**config.mk**
```make
export PLATFORM = asap7
export DESIGN_NAME = matrix_block_reader
export DESIGN_NICKNAME = d
export VERILOG_FILES = /design/src/rtl/matrix_pkg.sv /design/src/rtl/matrix_address_getter.sv /design/src/rtl/matrix_stream_fifo2.sv /design/src/rtl/matrix_block_reader.sv
export SDC_FILE = /design/constraint.sdc
export NUM_CORES = 1
export LEC_CHECK = 0
export BUFFER_PORTS_ARGS = -buffer_cell BUFx4_ASAP7_75t_R
export CAP_MARGIN = 10
export CORE_UTILIZATION = 41
export CORNER = WC
export DETAILED_ROUTE_END_ITERATION = 6
export PLACE_DENSITY = 0.66
export SETUP_SLACK_MARGIN = 50.0
export SLEW_MARGIN = 20
export SYNTH_ARGS = -nofsm -noshare
export SYNTH_HDL_FRONTEND = slang
export SYNTH_SLANG_ARGS = --single-unit
```
**constraint.sdc**
```tcl
# times in ps, capacitances in fF
create_clock -name clk -period 1390 [get_ports clk]
set_input_delay 208.5 -clock clk [delete_from_list [all_inputs] [get_ports clk]]
set_output_delay 208.5 -clock clk [all_outputs]
set_load 5 [all_outputs]
```
**src/rtl/matrix_pkg.sv**
```systemverilog
// Shared constants and types for the matrix BRAM readers.
package matrix_pkg;

   localparam int MATRIX_SLOTS = 8;
   localparam int BLOCK_SIZE   = 1152;
   localparam int ADDR_WIDTH   = 14;
   localparam int DATA_WIDTH   = 32;
   localparam int DIM_WIDTH    = 6;
   localparam int ID_WIDTH     = $clog2(MATRIX_SLOTS);
   localparam int TOTAL_WIDTH  = 2 * DIM_WIDTH;

   typedef enum logic [2:0] {
      RD_IDLE   = 3'd0,
      RD_CHECK  = 3'd1,
      RD_ERR    = 3'd2,
      RD_STREAM = 3'd3,
      RD_DRAIN  = 3'd4,
      RD_DONE   = 3'd5
   } rd_state_t;

endpackage

```
**src/rtl/matrix_address_getter.sv**
```systemverilog
// Base word address of a matrix slot: slots are packed back to back, BLOCK_SIZE words each.
module matrix_address_getter
   import matrix_pkg::*;
(
   input  logic [ID_WIDTH-1:0]   matrix_id,
   output logic [ADDR_WIDTH-1:0] base_addr
);

   // Slot 7 ends at 8*1152-1 = 9215, so the product always fits ADDR_WIDTH.
   always_comb begin
      base_addr = ADDR_WIDTH'(matrix_id) * ADDR_WIDTH'(BLOCK_SIZE);
   end

endmodule

```
**src/rtl/matrix_stream_fifo2.sv**
```systemverilog
// Two-entry FIFO holding {last, data} between the BRAM read port and the output stream.
// Push and pop may happen in the same cycle; the caller guarantees no push when full
// and no pop when empty.
module matrix_stream_fifo2 #(
   parameter int WIDTH = 33
) (
   input  logic             clk,
   input  logic             rst_n,
   input  logic             push,
   input  logic [WIDTH-1:0] push_data,
   input  logic             pop,
   output logic [WIDTH-1:0] head_data,
   output logic [1:0]       count
);

   logic [WIDTH-1:0] mem_q [2];
   logic [WIDTH-1:0] mem_d [2];
   logic             wr_ptr_q, wr_ptr_d;
   logic             rd_ptr_q, rd_ptr_d;
   logic [1:0]       count_q, count_d;

   // Next storage contents, pointers and occupancy.
   always_comb begin
      mem_d    = mem_q;
      wr_ptr_d = wr_ptr_q;
      rd_ptr_d = rd_ptr_q;
      if (push) begin
         mem_d[wr_ptr_q] = push_data;
         wr_ptr_d        = ~wr_ptr_q;
      end
      if (pop) begin
         rd_ptr_d = ~rd_ptr_q;
      end
      count_d = count_q + {1'b0, push} - {1'b0, pop};
   end

   // Storage and pointer registers.
   always_ff @(posedge clk or negedge rst_n) begin
      if (!rst_n) begin
         mem_q[0] <= '0;
         mem_q[1] <= '0;
         wr_ptr_q <= 1'b0;
         rd_ptr_q <= 1'b0;
         count_q  <= 2'd0;
      end else begin
         mem_q[0] <= mem_d[0];
         mem_q[1] <= mem_d[1];
         wr_ptr_q <= wr_ptr_d;
         rd_ptr_q <= rd_ptr_d;
         count_q  <= count_d;
      end
   end

   assign head_data = mem_q[rd_ptr_q];
   assign count     = count_q;

endmodule

```
**src/rtl/matrix_block_reader.sv**
```systemverilog
// Streams one stored matrix out of the shared matrix BRAM in row-major order
// on a valid/ready stream with full backpressure.
//
//   state     | meaning
//   ----------+------------------------------------------------------------
//   RD_IDLE   | waiting for start; id/dims latched when start arrives
//   RD_CHECK  | validate rows*cols against the slot size
//   RD_ERR    | one-cycle error pulse, back to idle
//   RD_STREAM | issuing BRAM reads as credit allows
//   RD_DRAIN  | all reads issued, waiting for the last element handshake
//   RD_DONE   | one-cycle done pulse, back to idle
module matrix_block_reader
   import matrix_pkg::*;
(
   input  logic                  clk,
   input  logic                  rst_n,
   input  logic                  start,
   input  logic [ID_WIDTH-1:0]   matrix_id,
   input  logic [DIM_WIDTH-1:0]  rows,
   input  logic [DIM_WIDTH-1:0]  cols,
   output logic                  busy,
   output logic                  done,
   output logic                  error,
   output logic                  bram_rd_en,
   output logic [ADDR_WIDTH-1:0] bram_addr,
   input  logic [DATA_WIDTH-1:0] bram_rd_data,
   output logic [DATA_WIDTH-1:0] out_data,
   output logic                  out_valid,
   input  logic                  out_ready,
   output logic                  out_last
);

   rd_state_t               state_q, state_d;
   logic [ID_WIDTH-1:0]     id_q, id_d;
   logic [DIM_WIDTH-1:0]    rows_q, rows_d;
   logic [DIM_WIDTH-1:0]    cols_q, cols_d;
   logic [TOTAL_WIDTH-1:0]  rd_idx_q, rd_idx_d;
   logic                    inflight_q, inflight_d;
   logic                    inflight_last_q, inflight_last_d;

   logic [TOTAL_WIDTH-1:0]  total;
   logic                    dims_bad;
   logic                    is_last_idx;
   logic [ADDR_WIDTH-1:0]   base_addr;
   logic [2:0]              credit_used;
   logic                    credit_ok;
   logic                    rd_en;

   logic [DATA_WIDTH:0]     fifo_head;
   logic [1:0]              fifo_count;
   logic                    fifo_empty;
   logic                    fifo_pop;
   logic                    stream_phase;

   matrix_address_getter u_addr (
      .matrix_id (id_q),
      .base_addr (base_addr)
   );

   matrix_stream_fifo2 #(
      .WIDTH (DATA_WIDTH + 1)
   ) u_fifo (
      .clk       (clk),
      .rst_n     (rst_n),
      .push      (inflight_q),
      .push_data ({inflight_last_q, bram_rd_data}),
      .pop       (fifo_pop),
      .head_data (fifo_head),
      .count     (fifo_count)
   );

   // Dimension check and read bookkeeping derived from the latched request.
   always_comb begin
      total       = {{DIM_WIDTH{1'b0}}, rows_q} * {{DIM_WIDTH{1'b0}}, cols_q};
      dims_bad    = (rows_q == '0) || (cols_q == '0) ||
                    (total > TOTAL_WIDTH'(BLOCK_SIZE));
      is_last_idx = (rd_idx_q == total - TOTAL_WIDTH'(1));
   end

   // Output stream view of the FIFO; an element leaving this cycle frees its
   // credit immediately so a ready consumer sees back-to-back beats.
   always_comb begin
      stream_phase = (state_q == RD_STREAM) || (state_q == RD_DRAIN);
      fifo_empty   = (fifo_count == 2'd0);
      out_valid    = stream_phase && !fifo_empty;
      fifo_pop     = out_valid && out_ready;
      out_data     = out_valid ? fifo_head[DATA_WIDTH-1:0] : '0;
      out_last     = out_valid ? fifo_head[DATA_WIDTH] : 1'b0;
      credit_used  = {1'b0, fifo_count} + {2'b00, inflight_q} - {2'b00, fifo_pop};
      credit_ok    = (credit_used < 3'd2);
   end

   // Next-state, read issue and status pulses.
   always_comb begin
      state_d         = state_q;
      id_d            = id_q;
      rows_d          = rows_q;
      cols_d          = cols_q;
      rd_idx_d        = rd_idx_q;
      inflight_d      = 1'b0;
      inflight_last_d = 1'b0;
      rd_en           = 1'b0;
      busy            = (state_q != RD_IDLE);
      done            = 1'b0;
      error           = 1'b0;

      case (state_q)
         RD_IDLE: begin
            if (start) begin
               state_d  = RD_CHECK;
               id_d     = matrix_id;
               rows_d   = rows;
               cols_d   = cols;
               rd_idx_d = '0;
            end
         end
         RD_CHECK: begin
            state_d = dims_bad ? RD_ERR : RD_STREAM;
         end
         RD_ERR: begin
            error   = 1'b1;
            state_d = RD_IDLE;
         end
         RD_STREAM: begin
            if (credit_ok) begin
               rd_en           = 1'b1;
               rd_idx_d        = rd_idx_q + TOTAL_WIDTH'(1);
               inflight_d      = 1'b1;
               inflight_last_d = is_last_idx;
               if (is_last_idx) begin
                  state_d = RD_DRAIN;
               end
            end
         end
         RD_DRAIN: begin
            if (fifo_pop && fifo_head[DATA_WIDTH]) begin
               state_d = RD_DONE;
            end
         end
         RD_DONE: begin
            done    = 1'b1;
            state_d = RD_IDLE;
         end
         default: begin
            state_d = RD_IDLE;
         end
      endcase
   end

   // Read port drives zero whenever no read is being issued.
   always_comb begin
      bram_rd_en = rd_en;
      bram_addr  = rd_en ? (base_addr + ADDR_WIDTH'(rd_idx_q)) : '0;
   end

   // Control registers.
   always_ff @(posedge clk or negedge rst_n) begin
      if (!rst_n) begin
         state_q         <= RD_IDLE;
         id_q            <= '0;
         rows_q          <= '0;
         cols_q          <= '0;
         rd_idx_q        <= '0;
         inflight_q      <= 1'b0;
         inflight_last_q <= 1'b0;
      end else begin
         state_q         <= state_d;
         id_q            <= id_d;
         rows_q          <= rows_d;
         cols_q          <= cols_d;
         rd_idx_q        <= rd_idx_d;
         inflight_q      <= inflight_d;
         inflight_last_q <= inflight_last_d;
      end
   end

endmodule
```
-- Word-level counts from Yosys, hierarchy flattened
Cells that the tools add are included.
- bits in registers: 102
- word-level logic and storage cells: 81
- add/subtract/negate cells: 7
- multipliers: 2
- $lt $le $gt $ge: 5
- equality and inequality tests: 10
- mux-type cells: 24
- bitwise operators: 4
- reductions and logical operators: 17
- operators by type and width (kind ; count):
    33-bit 2-to-1 mux ; 4
    66-bit bitwise mux ; 1
    33-bit demux with 1-bit select ; 1
    32-bit 2-to-1 mux ; 1
    12-bit 2-to-1 mux ; 2
    12-bit case mux with 2 select lines ; 1
    14-bit by 12-bit adder with 14-bit output ; 1
    14-bit 2-to-1 mux ; 1
    12-bit by 1-bit adder with 12-bit output, second input constant ; 1
    12-bit == test ; 1
    12-bit by 11-bit > comparator with 1-bit output, second input constant ; 1
    6-bit zero test ; 2
    6-bit by 6-bit multiplier with 12-bit output ; 1
    3-bit 2-to-1 mux ; 4
    3-bit case mux with 4 select lines ; 1
    12-bit by 1-bit subtractor with 12-bit output, second input constant ; 1
    1-bit 2-to-1 mux ; 8
    3-bit by 4-bit multiplier with 7-bit output, second input constant ; 1
    3-bit by 2-bit == test with 1-bit output, second input constant ; 2
    3-bit == test, second input constant ; 2
    2-bit != test, second input constant ; 3
    2-bit >= comparator, second input constant ; 2
    1-bit logical AND ; 4
    1-bit NOT with 2-bit output ; 2
    other kinds (18) ; 21

-- Longest topological paths before layout
Gate-level depths: netlist of the first run.
- word-level depth: 9
- mapped depth: 20

-- By module
A second synthesis of the first run with hierarchy kept.
- cell total of the unflattened synthesis: 875
- area, all modules: 114.336 um^2
- by module, submodules not included (module ; instances ; cells an instance ; area each (um^2) ; seq. area each (um^2)):
    matrix_block_reader ; 1 ; 515 ; 63.029 ; 12.131
    matrix_stream_fifo2 ; 1 ; 345 ; 50.243 ; 26.536
    matrix_address_getter ; 1 ; 15 ; 1.064 ; 0.000

-- Worst setup path before layout of the first run
Ideal clock, no wire load.
- path type: register -> register
- from: reg cols_q[4]
- to: reg state_q[1]
- data arrival time: 995.1 ps
- data required time: 1357.5 ps
- path slack: 362.5 ps
- stages on the path, launching flop included: 20
- path buffers: 2
- period minus slack after synthesis: 1027.5 ps
- path through: DFFASRHQNx1 -> BUFx2 -> NOR2x1 -> FAx1 -> INVx1 -> FAx1 -> INVx1 -> FAx1 -> INVx1 -> FAx1 -> XNOR2x2 -> XNOR2x2 -> AND5x2 -> XOR2x2 -> AO21x1 -> AO21x1 -> AND5x2 -> NAND3x2 -> OA211x2 -> BUFx6f
- cells in the longest elaborated chain, start to end: 5
- ends and longest elaborated chain (element ; line ; text):
    from (decl) ; matrix_block_reader.sv:36 ; logic [DIM_WIDTH-1:0] cols_q, cols_d;
    from (signal assigned) ; matrix_block_reader.sv:170 ; cols_q <= cols_d;
    6-bit by 6-bit multiplier with 12-bit output ; matrix_block_reader.sv:74 ; total = {{DIM_WIDTH{1'b0}}, rows_q} * {{DIM_WIDTH{1'b0}}, cols_q};
    12-bit by 1-bit subtractor with 12-bit output ; matrix_block_reader.sv:77 ; is_last_idx = (rd_idx_q == total - TOTAL_WIDTH'(1));
    12-bit == test ; matrix_block_reader.sv:77 ;
    2-bit != test (no source line) ; n/a ;
    4-bit AND reduction (no source line) ; n/a ;
    to (signal assigned) ; matrix_block_reader.sv:167 ; state_q <= state_d;
    to (decl) ; matrix_block_reader.sv:33 ; rd_state_t state_q, state_d;
Every way passes these cells.
A chain may end at the register's enable or synchronous reset.

-- Worst setup path in the final report of the first run
- from: reg cols_q[5]
- to: reg state_q[1]
Same word-level chain as after synthesis.

==> results.yml, run 1 <==
placement:
  port_buffers: 102
  dp.cells: 1017
  place_ws_ps: 274
  dp_hpwl_um: 1370
  gp_congestion: 0.532
synthesis:
  ys_seq_area_share_pct: 37.3
  post_synth_inst_count: 774
  synthFlopType: "DFFASRHQNx1"
  yosysWarnings: 1
  synth_area_um2: 104
  synth_cell_type_count: 34
  synth-async-reset-ratio_pct: 100
  avgSynthCellArea_um2: 0.134
  ys_ff_latch: 102
timing:
  setup_violations: 0
  finClkSkew_ps: 10.9
  rsz0062_at_grt: "false"
  slew_headroom_pct: 28.3
  fin_ws_ps: 267
  worst_slew_pin_slew_ps: 229
  finalHoldViolations: 0
  maxSlewViolCount: 0
  min_period_over_period_pct: 80.8
  period_needed_ps: 1123
  tns_ps: 0
  hold-worst-slack_ps: 76.3
  fmax_mhz: 891
clock_tree:
  clock_latency_ps: 103
  post_cts.repair.setup_buffers: 0
  ctsResizeCount: 0
  ctsLongestPathBuffers: 2
  cts_root_buf: "BUFx4"
  h-tree-depth: 3
  hold_buffers: 0
  clk_pin_slew_ps: 51
  tritoncts: "done"
  clkSinkCount: 102
  numCtsBuffers: 9
layout:
  stdcell_count: 1035
  n_antenna_cell: 0
  layout.nets: 981
  areaGrowthSynthToFinish_pct: 14.1
  layout_common_cells: "NOR2x1 (113), BUFx4 (111), DFFASRHQNx1 (102), TIEHIx1 (102), AO21x1 (92)"
  drive_gt1_share_pct: 30.8
  final_common_cell: "NOR2x1"
global_route:
  grt_pass1_wl_um: 3030
  grt_pass1_vias: 6277
  overflow: 0
  grt_start_max_net_pins: 64
  grt_usage_pct: 7.13
die:
  die_w_um: 17.9
  coreArea_um2: 249
  die-area_um2: 321
  chipHeight_um: 17.9
  initial_core_util_pct: 41.7
  ios: 103
  rows: 58
job:
  cap_violations: 0
setup_path:
  crit_type: "reg -> reg"
  r2r_cells: 15
  reg2reg_to: "state_q[1]"
  cp-startpoint: "cols_q[5]"
  cp-endpoint: "state_q[1]"
  required_ps: 1483
  cp_data_arrival_time_ps: 1216
  end_kind: "flip-flop"
  reg2reg_slack_ps: 267
  startpoint_type: "flip-flop"
  crit_fanout: 12
  r2r_start: "cols_q[5]"
route:
  antenna_left: 0
  drt-initial-drc-count: 120
  drt_wl_total_um: 1880
  vias: 6733
  drc_errors: 0
  viasPerCell: 6.51
  wl_per_cell_um: 1.81
  drtPass1Iterations: 3
run_status:
  outcome: "complete, no violations"
hold_path:
  hold_path.class: "reg -> reg"
  hp-start: "inflight_last_q"
pwr:
  p_leak_uw: 1.62
  power_density_nw_per_um2: 754
  irDropWorstVdd_v: 0.000352
[flip-flops by register name, summed over array words and instances, names as in the netlist]
register,flops
u_fifo.wr_ptr_q,1
cols_q,6
rows_q,6
rd_idx_q,12
u_fifo.rd_ptr_q,1
u_fifo.mem_q,66
inflight_last_q,1
state_q,3
inflight_q,1
id_q,3
u_fifo.count,2
[report_power, final]
| part | internal (uW) | switching (uW) | leakage [uW] |
|---|---|---|---|
| clock network | 14.0 | 26.4 | 0.0319 |
| logic | 2.62 | 3.74 | 1.37 |
| registers | 40.8 | 0 | 0.211 |
| total | 57.5 | 30.1 | 1.62 |
[cells in the mapped netlist, types with 3 or more instances]
master / n / share of area, %
NAND2x1: 50 / 4.2
NOR2x2: 5 / 0.70
OA21x2: 21 / 2.1
AND3x1: 32 / 2.7
BUFx3: 5 / 0.42
FAx1: 16 / 3.1
DFFASRHQNx1: 102 / 37
OAI21x1: 6 / 0.67
XNOR2x2: 32 / 4.9
MAJx2: 13 / 1.6
XOR2x2: 10 / 1.5
XNOR2x1: 10 / 1.7
BUFx2: 71 / 5.0
OA211x2: 43 / 4.8
NOR3x1: 5 / 0.77
AND2x2: 15 / 1.3
AND4x1: 3 / 0.30
OR4x1: 5 / 0.49
INVx1: 73 / 3.1
AO32x1: 3 / 0.34
NOR2x1: 113 / 9.5
OR2x2: 15 / 1.3
OR3x1: 14 / 1.2
BUFx6f: 5 / 0.70
AO221x1: 4 / 0.56
AO21x1: 92 / 7.8
[per-layer routing]
layer  GRT usage, %  wire length (um)
M2             16.8               749
M7                0                 0
M3             14.6               939
M4             1.98               147
M6                0                 0
M5             1.47                41
[worst max-delay path, stage by stage (launching register included)]
cell and delay [ps]:
DFFASRHQNx1 174, NOR2x1 57, FAx1 146, INVx1 33, FAx1 103, INVx1 28
FAx1 156, MAJx2 73, XNOR2x2 50, XNOR2x1 37, XNOR2x2 66, NOR3x1 21
AO21x1 33, AND5x2 56, NAND3x2 21, OA211x2 57
[cells by family (layout without fill, tap and decap cells)]
logic type,count (synthesis),count (layout),share of synthesized area (%)
buf+inv,155,199,9.45
xor+xnor,53,53,8.35
flops,102,102,37.3
compound gates,172,172,16.6
simple gates,262,262,23.5
other cells,1,102,0.0422
fa+ha+maj,29,29,4.79
[how the worst min path moves through the flow]
stage | slack (ps) | cells after the start | endpoint
6_report | 76 | 1 | u_fifo.mem_q[65]
5_1_grt | 82 | 1 | u_fifo.mem_q[65]
4_1_cts | 77 | 1 | u_fifo.mem_q[65]
3_5_place_dp | 86 | 1 | u_fifo.mem_q[65]
3_3_place_gp | 86 | 1 | u_fifo.mem_q[65]
2_1_floorplan | 84 | 1 | u_fifo.mem_q[65]
[cell type report]
class / instances / area [um^2]
inverters: 73 / 3.19
tie cells: 102 / 4.46
well taps: 116 / 3.38
fillers: 1315 / 130
clock buffers: 10 / 1.09
clock inverters: 6 / 0.919
multi-input cells: 516 / 55.2
repair buffers: 110 / 11.4
flip-flops and latches: 102 / 38.7
[metrics by stage]
stage                     utilization, %  area [um^2]  power (uW)
after floorplan                        -          108        45.3
after global placement              46.6          116        50.2
after detailed placement            46.6          116        50.2
after CTS                           47.4          118        89.9
after global routing                47.6          118        92.6
final                               47.6          118        89.3
Note: power is estimated with default switching activity, not from simulation.
==> run 2, diff against run 1 <==
--- a/config.mk
+++ b/config.mk
@@ -5,12 +5,13 @@
 export SDC_FILE = /design/constraint.sdc
 export NUM_CORES = 1
 export LEC_CHECK = 0
+export ABC_AREA = 1
 export BUFFER_PORTS_ARGS = -buffer_cell BUFx4_ASAP7_75t_R
 export CAP_MARGIN = 10
 export CORE_UTILIZATION = 41
 export CORNER = WC
 export DETAILED_ROUTE_END_ITERATION = 6
-export PLACE_DENSITY = 0.66
+export PLACE_DENSITY = 0.67
 export SETUP_SLACK_MARGIN = 50.0
 export SLEW_MARGIN = 20
 export SYNTH_ARGS = -nofsm -noshare
==> constraint.sdc (replaced) <==
# times in ps, capacitances in fF
create_clock -name clk -period 970 [get_ports clk]
set_input_delay 145.5 -clock clk [delete_from_list [all_inputs] [get_ports clk]]
set_output_delay 145.5 -clock clk [all_outputs]
set_load 5 [all_outputs]
==> run 2 against run 1 <==
Effect of this change:
- flip-flop and latch count unchanged
- worst hold slack lost 39 ps
- die area increased by 11%
- non-clock buffer count rose by 79
- largest power group is now combinational cells
- synthesized area increased by 12%
- highest routed layer unchanged
- sequential share of layout area is 5.4 points lower
==> results.yml, run 2 <==
run_status:
  outcome: "complete, no violations"
layout:
  layout.nets: 1234
  n_antenna_cell: 0
  drive_gt1_share_pct: 29.3
  areaGrowthSynthToFinish_pct: 22.1
  final_common_cell: "AO21x1"
  top_regs: "u_fifo.mem_q: 66 flops, rd_idx_q: 12 flops"
  largest_reg_flops: 66
  final_cell_area_um2: 142
  utilization_pct: 50.5
  top_register: "u_fifo.mem_q"
  layout_common_cells: "AO21x1 (132), NOR2x1 (117), BUFx4 (111)"
hold_path:
  hold_path.class: "in -> async"
die:
  chipHeight_um: 18.8
  die_w_um: 18.8
  coreArea_um2: 281
  die-area_um2: 355
  ios: 103
  rows: 62
  initial_core_util_pct: 41.4
synthesis:
  synthFlopType: "DFFASRHQNx1"
  yosysTopAreaCellShare_pct: 33.3
  synth_xor_xnor_area_share_pct: 5.13
  synth_fa_ha_area_share_pct: 3.03
  ys_seq_area_share_pct: 33.3
  synth_comb_area_leader: "simple AND/OR/NAND/NOR gates"
  synth_most_common_cell: "AO21x1"
  avgSynthCellArea_um2: 0.126
  synth_cell_type_count: 39
  synth_area_um2: 116
  ys_ff_latch: 102
  yosysWarnings: 1
  yosys.area_share.simple_pct: 28.0
  ys_top_cells_by_area: "DFFASRHQNx1 (33%), AO21x1 (9.9%), NOR2x1 (9.8%)"
  synth-async-reset-ratio_pct: 100
  synth_common_cells: "AO21x1 (132), NOR2x1 (130), INVx1 (112), DFFASRHQNx1 (102), AND3x1 (75)"
  post_synth_inst_count: 920
  yosysTopAreaCell: "DFFASRHQNx1"
  synth-compound-area-share_pct: 21.6
setup_path:
  cp_data_arrival_time_ps: 1004
  startpoint_type: "flip-flop"
  crit_fanout: 4
  cp_slowest_stage_delay_ps: 115
  required_ps: 1044
  crit_slowest_cell: "DFFASRHQNx1"
  end_kind: "flip-flop"
  r2r_cells: 21
  reg2reg_slack_ps: 40
  crit_chain: "BUFx6f > NOR2x2 > FAx1 > INVx1 > XOR2x2 > FAx1 > FAx1 > BUFx3 > FAx1 > OAI21x1 > OA21x2 > INVx2 > AOI21x1 > NOR2x2 > AOI21x1 > NAND3x1 > NAND3x1 > NAND2x1 > NAND3x1 > AOI21x1 > AOI21x1"
  r2r_start: "rows_q[2]"
  crit_type: "reg -> reg"
  reg2reg_to: "state_q[0]"
clock_tree:
  h-tree-depth: 3
  tritoncts: "done"
  clk_pin_slew_ps: 55
  clkSinkCount: 102
  clock_latency_ps: 103
  cts_root_buf: "BUFx4"
  numCtsBuffers: 9
  hold_buffers: 0
  ctsLongestPathBuffers: 2
timing:
  finalHoldViolations: 0
  min_period_over_period_pct: 95.9
  rsz0062_at_grt: "true"
  period_needed_ps: 930
  maxSlewViolCount: 0
  finClkSkew_ps: 8.59
  worst_slew_pin_slew_ps: 220
  setup_violations: 0
  slew_headroom_pct: 31.2
  fmax_mhz: 1070
pwr:
  p_leak_uw: 1.60
  power_density_nw_per_um2: 6630
  irDropWorstVdd_v: 0.00239
  power_uw: 941
route:
  vias: 8439
  drc_errors: 0
  viasPerCell: 6.51
  wl_per_cell_um: 1.79
  drtPass1Iterations: 4
  drt_wl_total_um: 2320
  drt-initial-drc-count: 238
  antenna_left: 0
placement:
  gp_congestion: 0.538
  port_buffers: 102
  place_area_um2: 134
  dp_hpwl_um: 1710
global_route:
  grt-busiest-layer: "M2"
  grt_start_max_net_pins: 68
  grt_pass1_wl_um: 3770
  gr-usage-m2_pct: 19.0
  grt_use_m4_pct: 1.68
  grt_pass1_vias: 7827
  overflow: 0
  grt_usage_pct: 8.05
  use_m3_pct: 16.6
job:
  cap_violations: 0
==> run 2: how the worst max path moves through the flow <==
stage / slack (ps) / start / end
global placement: -33 / rows_q[2] / state_q[1]
finish: 40 / rows_q[2] / state_q[0]
CTS: 32 / rows_q[2] / state_q[1]
floorplan: 27 / rows_q[4] / inflight_last_q
global route: -2 / rows_q[2] / state_q[2]
detailed placement: -44 / cols_q[5] / state_q[1]
==> run 2: what timing repair did <==
item | in CTS | in global routing
setup endpoints to repair | 7 | 5
cloned | 0 | 0
setup buffers | 24 | 16
gates resized for setup | 17 | 7
pin swaps | 28 | 32
endpoints found under the hold margin | 0 | 0
==> run 2: power by group <==
| part | switching [uW] | internal [uW] | total, uW |
|---|---|---|---|
| combinational | 401 | 311 | 713 |
| clock | 38.8 | 20.2 | 59.0 |
| sequential | 26.9 | 142 | 169 |
| total | 467 | 473 | 941 |
==> run 2: worst max-delay path: cells and delay by family, from the launching register on <==
family	cells	cell delay (ps)
adder cells (fa/ha/maj)	4	244
AO/OA/AOI/OAI	6	188
AND/OR/NAND/NOR	6	161
buffers and inverters	4	134
flip-flops	1	115
XOR/XNOR	1	56
==> run 2: cell families after synthesis <==
| kind of cell | after synthesis |
|---|---|
| compound gates | 249 |
| other cells | 1 |
| flops | 102 |
| simple gates | 337 |
| fa+ha+maj | 18 |
| buf+inv | 176 |
| xor+xnor | 37 |
==> run 2: stage by stage <==
stage	worst slack, ps	std cells	hold slack (ps)	TNS [ps]
final	39.5	1296	37.3	0
after global routing	-2.36	1296	30.0	-4.11
after CTS	31.5	1276	73.5	0
after detailed placement	-43.7	1236	82.5	-164
after global placement	-33.4	1236	83.0	-119
after floorplan	26.7	1021	78.6	0
==> run 2: per-layer routing <==
| layer | routed length [um] | vias to the layer above |
|---|---|---|
| M5 | 65 | 0 |
| M7 | 0 | - |
| M6 | 0 | 0 |
| M4 | 163 | 74 |
| M1 | - | 3312 |
| M2 | 914 | 4652 |
| M3 | 1180 | 401 |
==> run 2: cell type report <==
class | instances | area, um^2
clock buffer | 10 | 1.09
inverter | 122 | 5.58
clock inverter | 6 | 1.53
timing repair buffer | 189 | 18.4
tap | 124 | 3.62
multi-input combinational | 641 | 68.6
sequential | 102 | 38.7
tie | 102 | 4.46
fill | 1500 | 139
==> run 3, diff against run 2 <==
--- a/config.mk
+++ b/config.mk
@@ -12,8 +12,9 @@
 export CORNER = WC
 export DETAILED_ROUTE_END_ITERATION = 6
 export PLACE_DENSITY = 0.67
-export SETUP_SLACK_MARGIN = 50.0
 export SLEW_MARGIN = 20
 export SYNTH_ARGS = -nofsm -noshare
 export SYNTH_HDL_FRONTEND = slang
+export SYNTH_HIERARCHICAL = 1
+export SYNTH_MINIMUM_KEEP_SIZE = 0
 export SYNTH_SLANG_ARGS = --single-unit
==> constraint.sdc (replaced) <==
# times in ps, capacitances in fF
create_clock -name clk -period 970 [get_ports clk]
set_input_delay 145.5 -clock clk [delete_from_list [all_inputs] [get_ports clk]]
set_output_delay 145.5 -clock clk [all_outputs]
set_load 1 [all_outputs]
==> run 3 against run 2 <==
Effect of this change:
- utilization down 1.1 points
- flip-flop and latch count did not move
- first-iteration DRC count fell by 33%
- synthesized cell count is 2.3% higher
- fmax fell by 3.4%
- critical path depth is the same
- critical endpoint is now inflight_last_q
- largest cell class unchanged
- largest power group unchanged
==> results.yml, run 3 <==
synthesis:
  ys_ff_latch: 102
  yosysWarnings: 34
  post_synth_inst_count: 941
  synth_common_cells: "NOR2x1 (128), INVx1 (116), DFFASRHQNx1 (102), AO21x1 (99), NAND2x1 (81)"
  ys_seq_area_share_pct: 32.4
  synthFlopType: "DFFASRHQNx1"
  synth_area_um2: 119
  synth-async-reset-ratio_pct: 100
  avgSynthCellArea_um2: 0.127
  synth_cell_type_count: 46
  yosysTopAreaCellShare_pct: 32.4
  yosysTopAreaCell: "DFFASRHQNx1"
  synth_most_common_cell: "NOR2x1"
  ys_top_cells_by_area: "DFFASRHQNx1 (32%), NOR2x1 (9.4%), AO21x1 (7.3%)"
setup_path:
  crit_slowest_cell: "DFFASRHQNx1"
  reg2reg_slack_ps: 7
  r2r_cells: 21
  crit_chain: "BUFx6f > NOR2x1 > XOR2x2 > XOR2x2 > FAx1 > INVx1 > FAx1 > XOR2x2 > NAND2x1 > AO21x2 > AOI21x1 > NOR2x1 > BUFx3 > NOR3x1 > OAI21x1 > NAND2x1 > NAND3x1 > NAND2x1 > AND4x1 > NAND3x1 > NOR3x1"
  critPathTopFamily: "simple AND/OR/NAND/NOR gates"
  required_ps: 1037
  r2r_start: "rows_q[1]"
  crit_type: "reg -> reg"
  end_kind: "flip-flop"
  crit_fanout: 9
  cp.buffers_inverters: 3
  startpoint_type: "flip-flop"
  cp_data_arrival_time_ps: 1030
  reg2reg_to: "inflight_last_q"
  cp_slowest_stage_delay_ps: 111
timing:
  fmax_mhz: 1040
  worst_slew_pin_slew_ps: 235
  finClkSkew_ps: 11.0
  tns_ps: 0
  setup_violations: 0
  rsz0062_at_grt: "true"
  period_needed_ps: 963
  finalHoldViolations: 0
  maxSlewViolCount: 0
  slew_headroom_pct: 26.5
  min_period_over_period_pct: 99.3
placement:
  dp_hpwl_um: 1690
  gp_congestion: 0.563
  port_buffers: 102
route:
  drtPass1Iterations: 4
  viasPerCell: 6.25
  antenna_left: 0
  drt_wl_total_um: 2220
  wl_per_cell_um: 1.71
  drt-initial-drc-count: 159
  drc_errors: 0
  vias: 8108
clock_tree:
  clk_pin_slew_ps: 53
  cts_root_buf: "BUFx4"
  ctsLongestPathBuffers: 2
  numCtsBuffers: 9
  tritoncts: "done"
  h-tree-depth: 3
  clkSinkCount: 102
  clock_latency_ps: 101
layout:
  n_antenna_cell: 0
  drive_gt1_share_pct: 30.8
  final_common_cell: "NOR2x1"
  layout_common_cells: "NOR2x1 (125), INVx1 (115), BUFx4 (111)"
  areaGrowthSynthToFinish_pct: 17.8
  largest_reg_flops: 66
  fillCellCount: 1496
  top_regs: "u_fifo/mem_q: 66 flops, rd_idx_q: 12 flops"
  top_register: "u_fifo/mem_q"
  layout.nets: 1239
global_route:
  grt_start_max_net_pins: 67
  grt_usage_pct: 7.59
  grt_pass1_vias: 7690
  overflow: 0
  grt_pass1_wl_um: 3670
die:
  die-area_um2: 364
  die_w_um: 19.1
  chipHeight_um: 19.1
  coreArea_um2: 285
  ios: 103
  rows: 62
  initial_core_util_pct: 41.9
pwr:
  power_uw: 373
  p_leak_uw: 1.64
  irDropWorstVdd_v: 0.00143
  power_density_nw_per_um2: 2650
run_status:
  outcome: "complete, no violations"
job:
  cap_violations: 0
hold_path:
  hold_path.class: "in -> async"
[run 3: cell types whose count changed after synthesis, moves of 5 or more]
cell,previous run,this run
NAND2x1,41,81
AO21x1,132,99
OA21x2,10,39
AND3x1,75,47
AOI21x1,50,35
OAI21x1,50,38
AND2x2,42,51
XOR2x2,29,36
BUFx3,2,7
[run 3: worst max path at each step]
stage	startpoint	to	slack (ps)	cells after the start
6_report	rows_q[1]	inflight_last_q	7	21
5_1_grt	cols_q[1]	inflight_last_q	-41	21
4_1_cts	rows_q[1]	inflight_last_q	0.2	21
3_5_place_dp	cols_q[2]	inflight_last_q	-15	22
3_3_place_gp	rows_q[3]	inflight_last_q	3	22
2_1_floorplan	rows_q[4]	state_q[0]	-29	19
[run 3: final cells by class]
cell class                 instances  area (um^2)  area share, %
inverter                         125         5.69           4.04
sequential                       102         38.7           27.5
clock inverter                     6         1.09          0.777
tie                              110         4.81           3.42
timing repair buffer             168         16.1           11.5
multi-input combinational        652         69.6           49.5
clock buffer                      10         1.12          0.798
tap                              124         3.62           2.57
[run 3: metrics by stage]
step,std cells,setup WS [ps],hold slack (ps),util (%),instance area [um^2]
CTS,1288,0.230,76.3,49.0,140
detailed placement,1261,-14.7,102,47.9,136
global placement,1259,2.85,101,47.8,136
finish,1297,7.11,48.4,49.4,141
floorplan,1048,-29.0,96.6,-,124
global route,1297,-41.3,41.3,49.4,141
[run 3: per-layer routing]
metal / wire length (um) / GRT usage (%) / up-vias
M7: 0 / 0 / -
M6: 0 / 0 / 0
M5: 46 / 1.44 / 0
M4: 157 / 1.55 / 56
M3: 1140 / 16.3 / 356
M2: 871 / 17.4 / 4428
M1: - / - / 3268
[run 3: cells by family (layout without fill, tap and decap cells)]
group           count (synthesis)  count (layout)  synth area share [%]
buf+inv                       184             309                  9.51
compound gates                222             222                  19.0
simple gates                  364             364                  29.5
fa+ha+maj                      23              23                  3.75
other cells                     3             110                 0.110
flops                         102             102                  32.4
xor+xnor                       43              43                  5.79
[run 3: what timing repair did]
| item | 4_1_cts | 5_1_grt |
|---|---|---|
| pin swaps | 6 | 15 |
| setup buffers | 11 | 7 |
| hold buffers | 0 | 0 |
| cloned | 0 | 0 |
| gates resized for setup | 0 | 4 |
| endpoints found under the setup margin | 4 | 4 |
[run 3: power by group]
group	leakage [uW]	internal (uW)	switching [uW]	total (uW)
Sequential	0.205	62.8	3.86	66.9
Combinational	1.41	97.7	149	248
Clock	0.0320	20.6	37.3	58.0
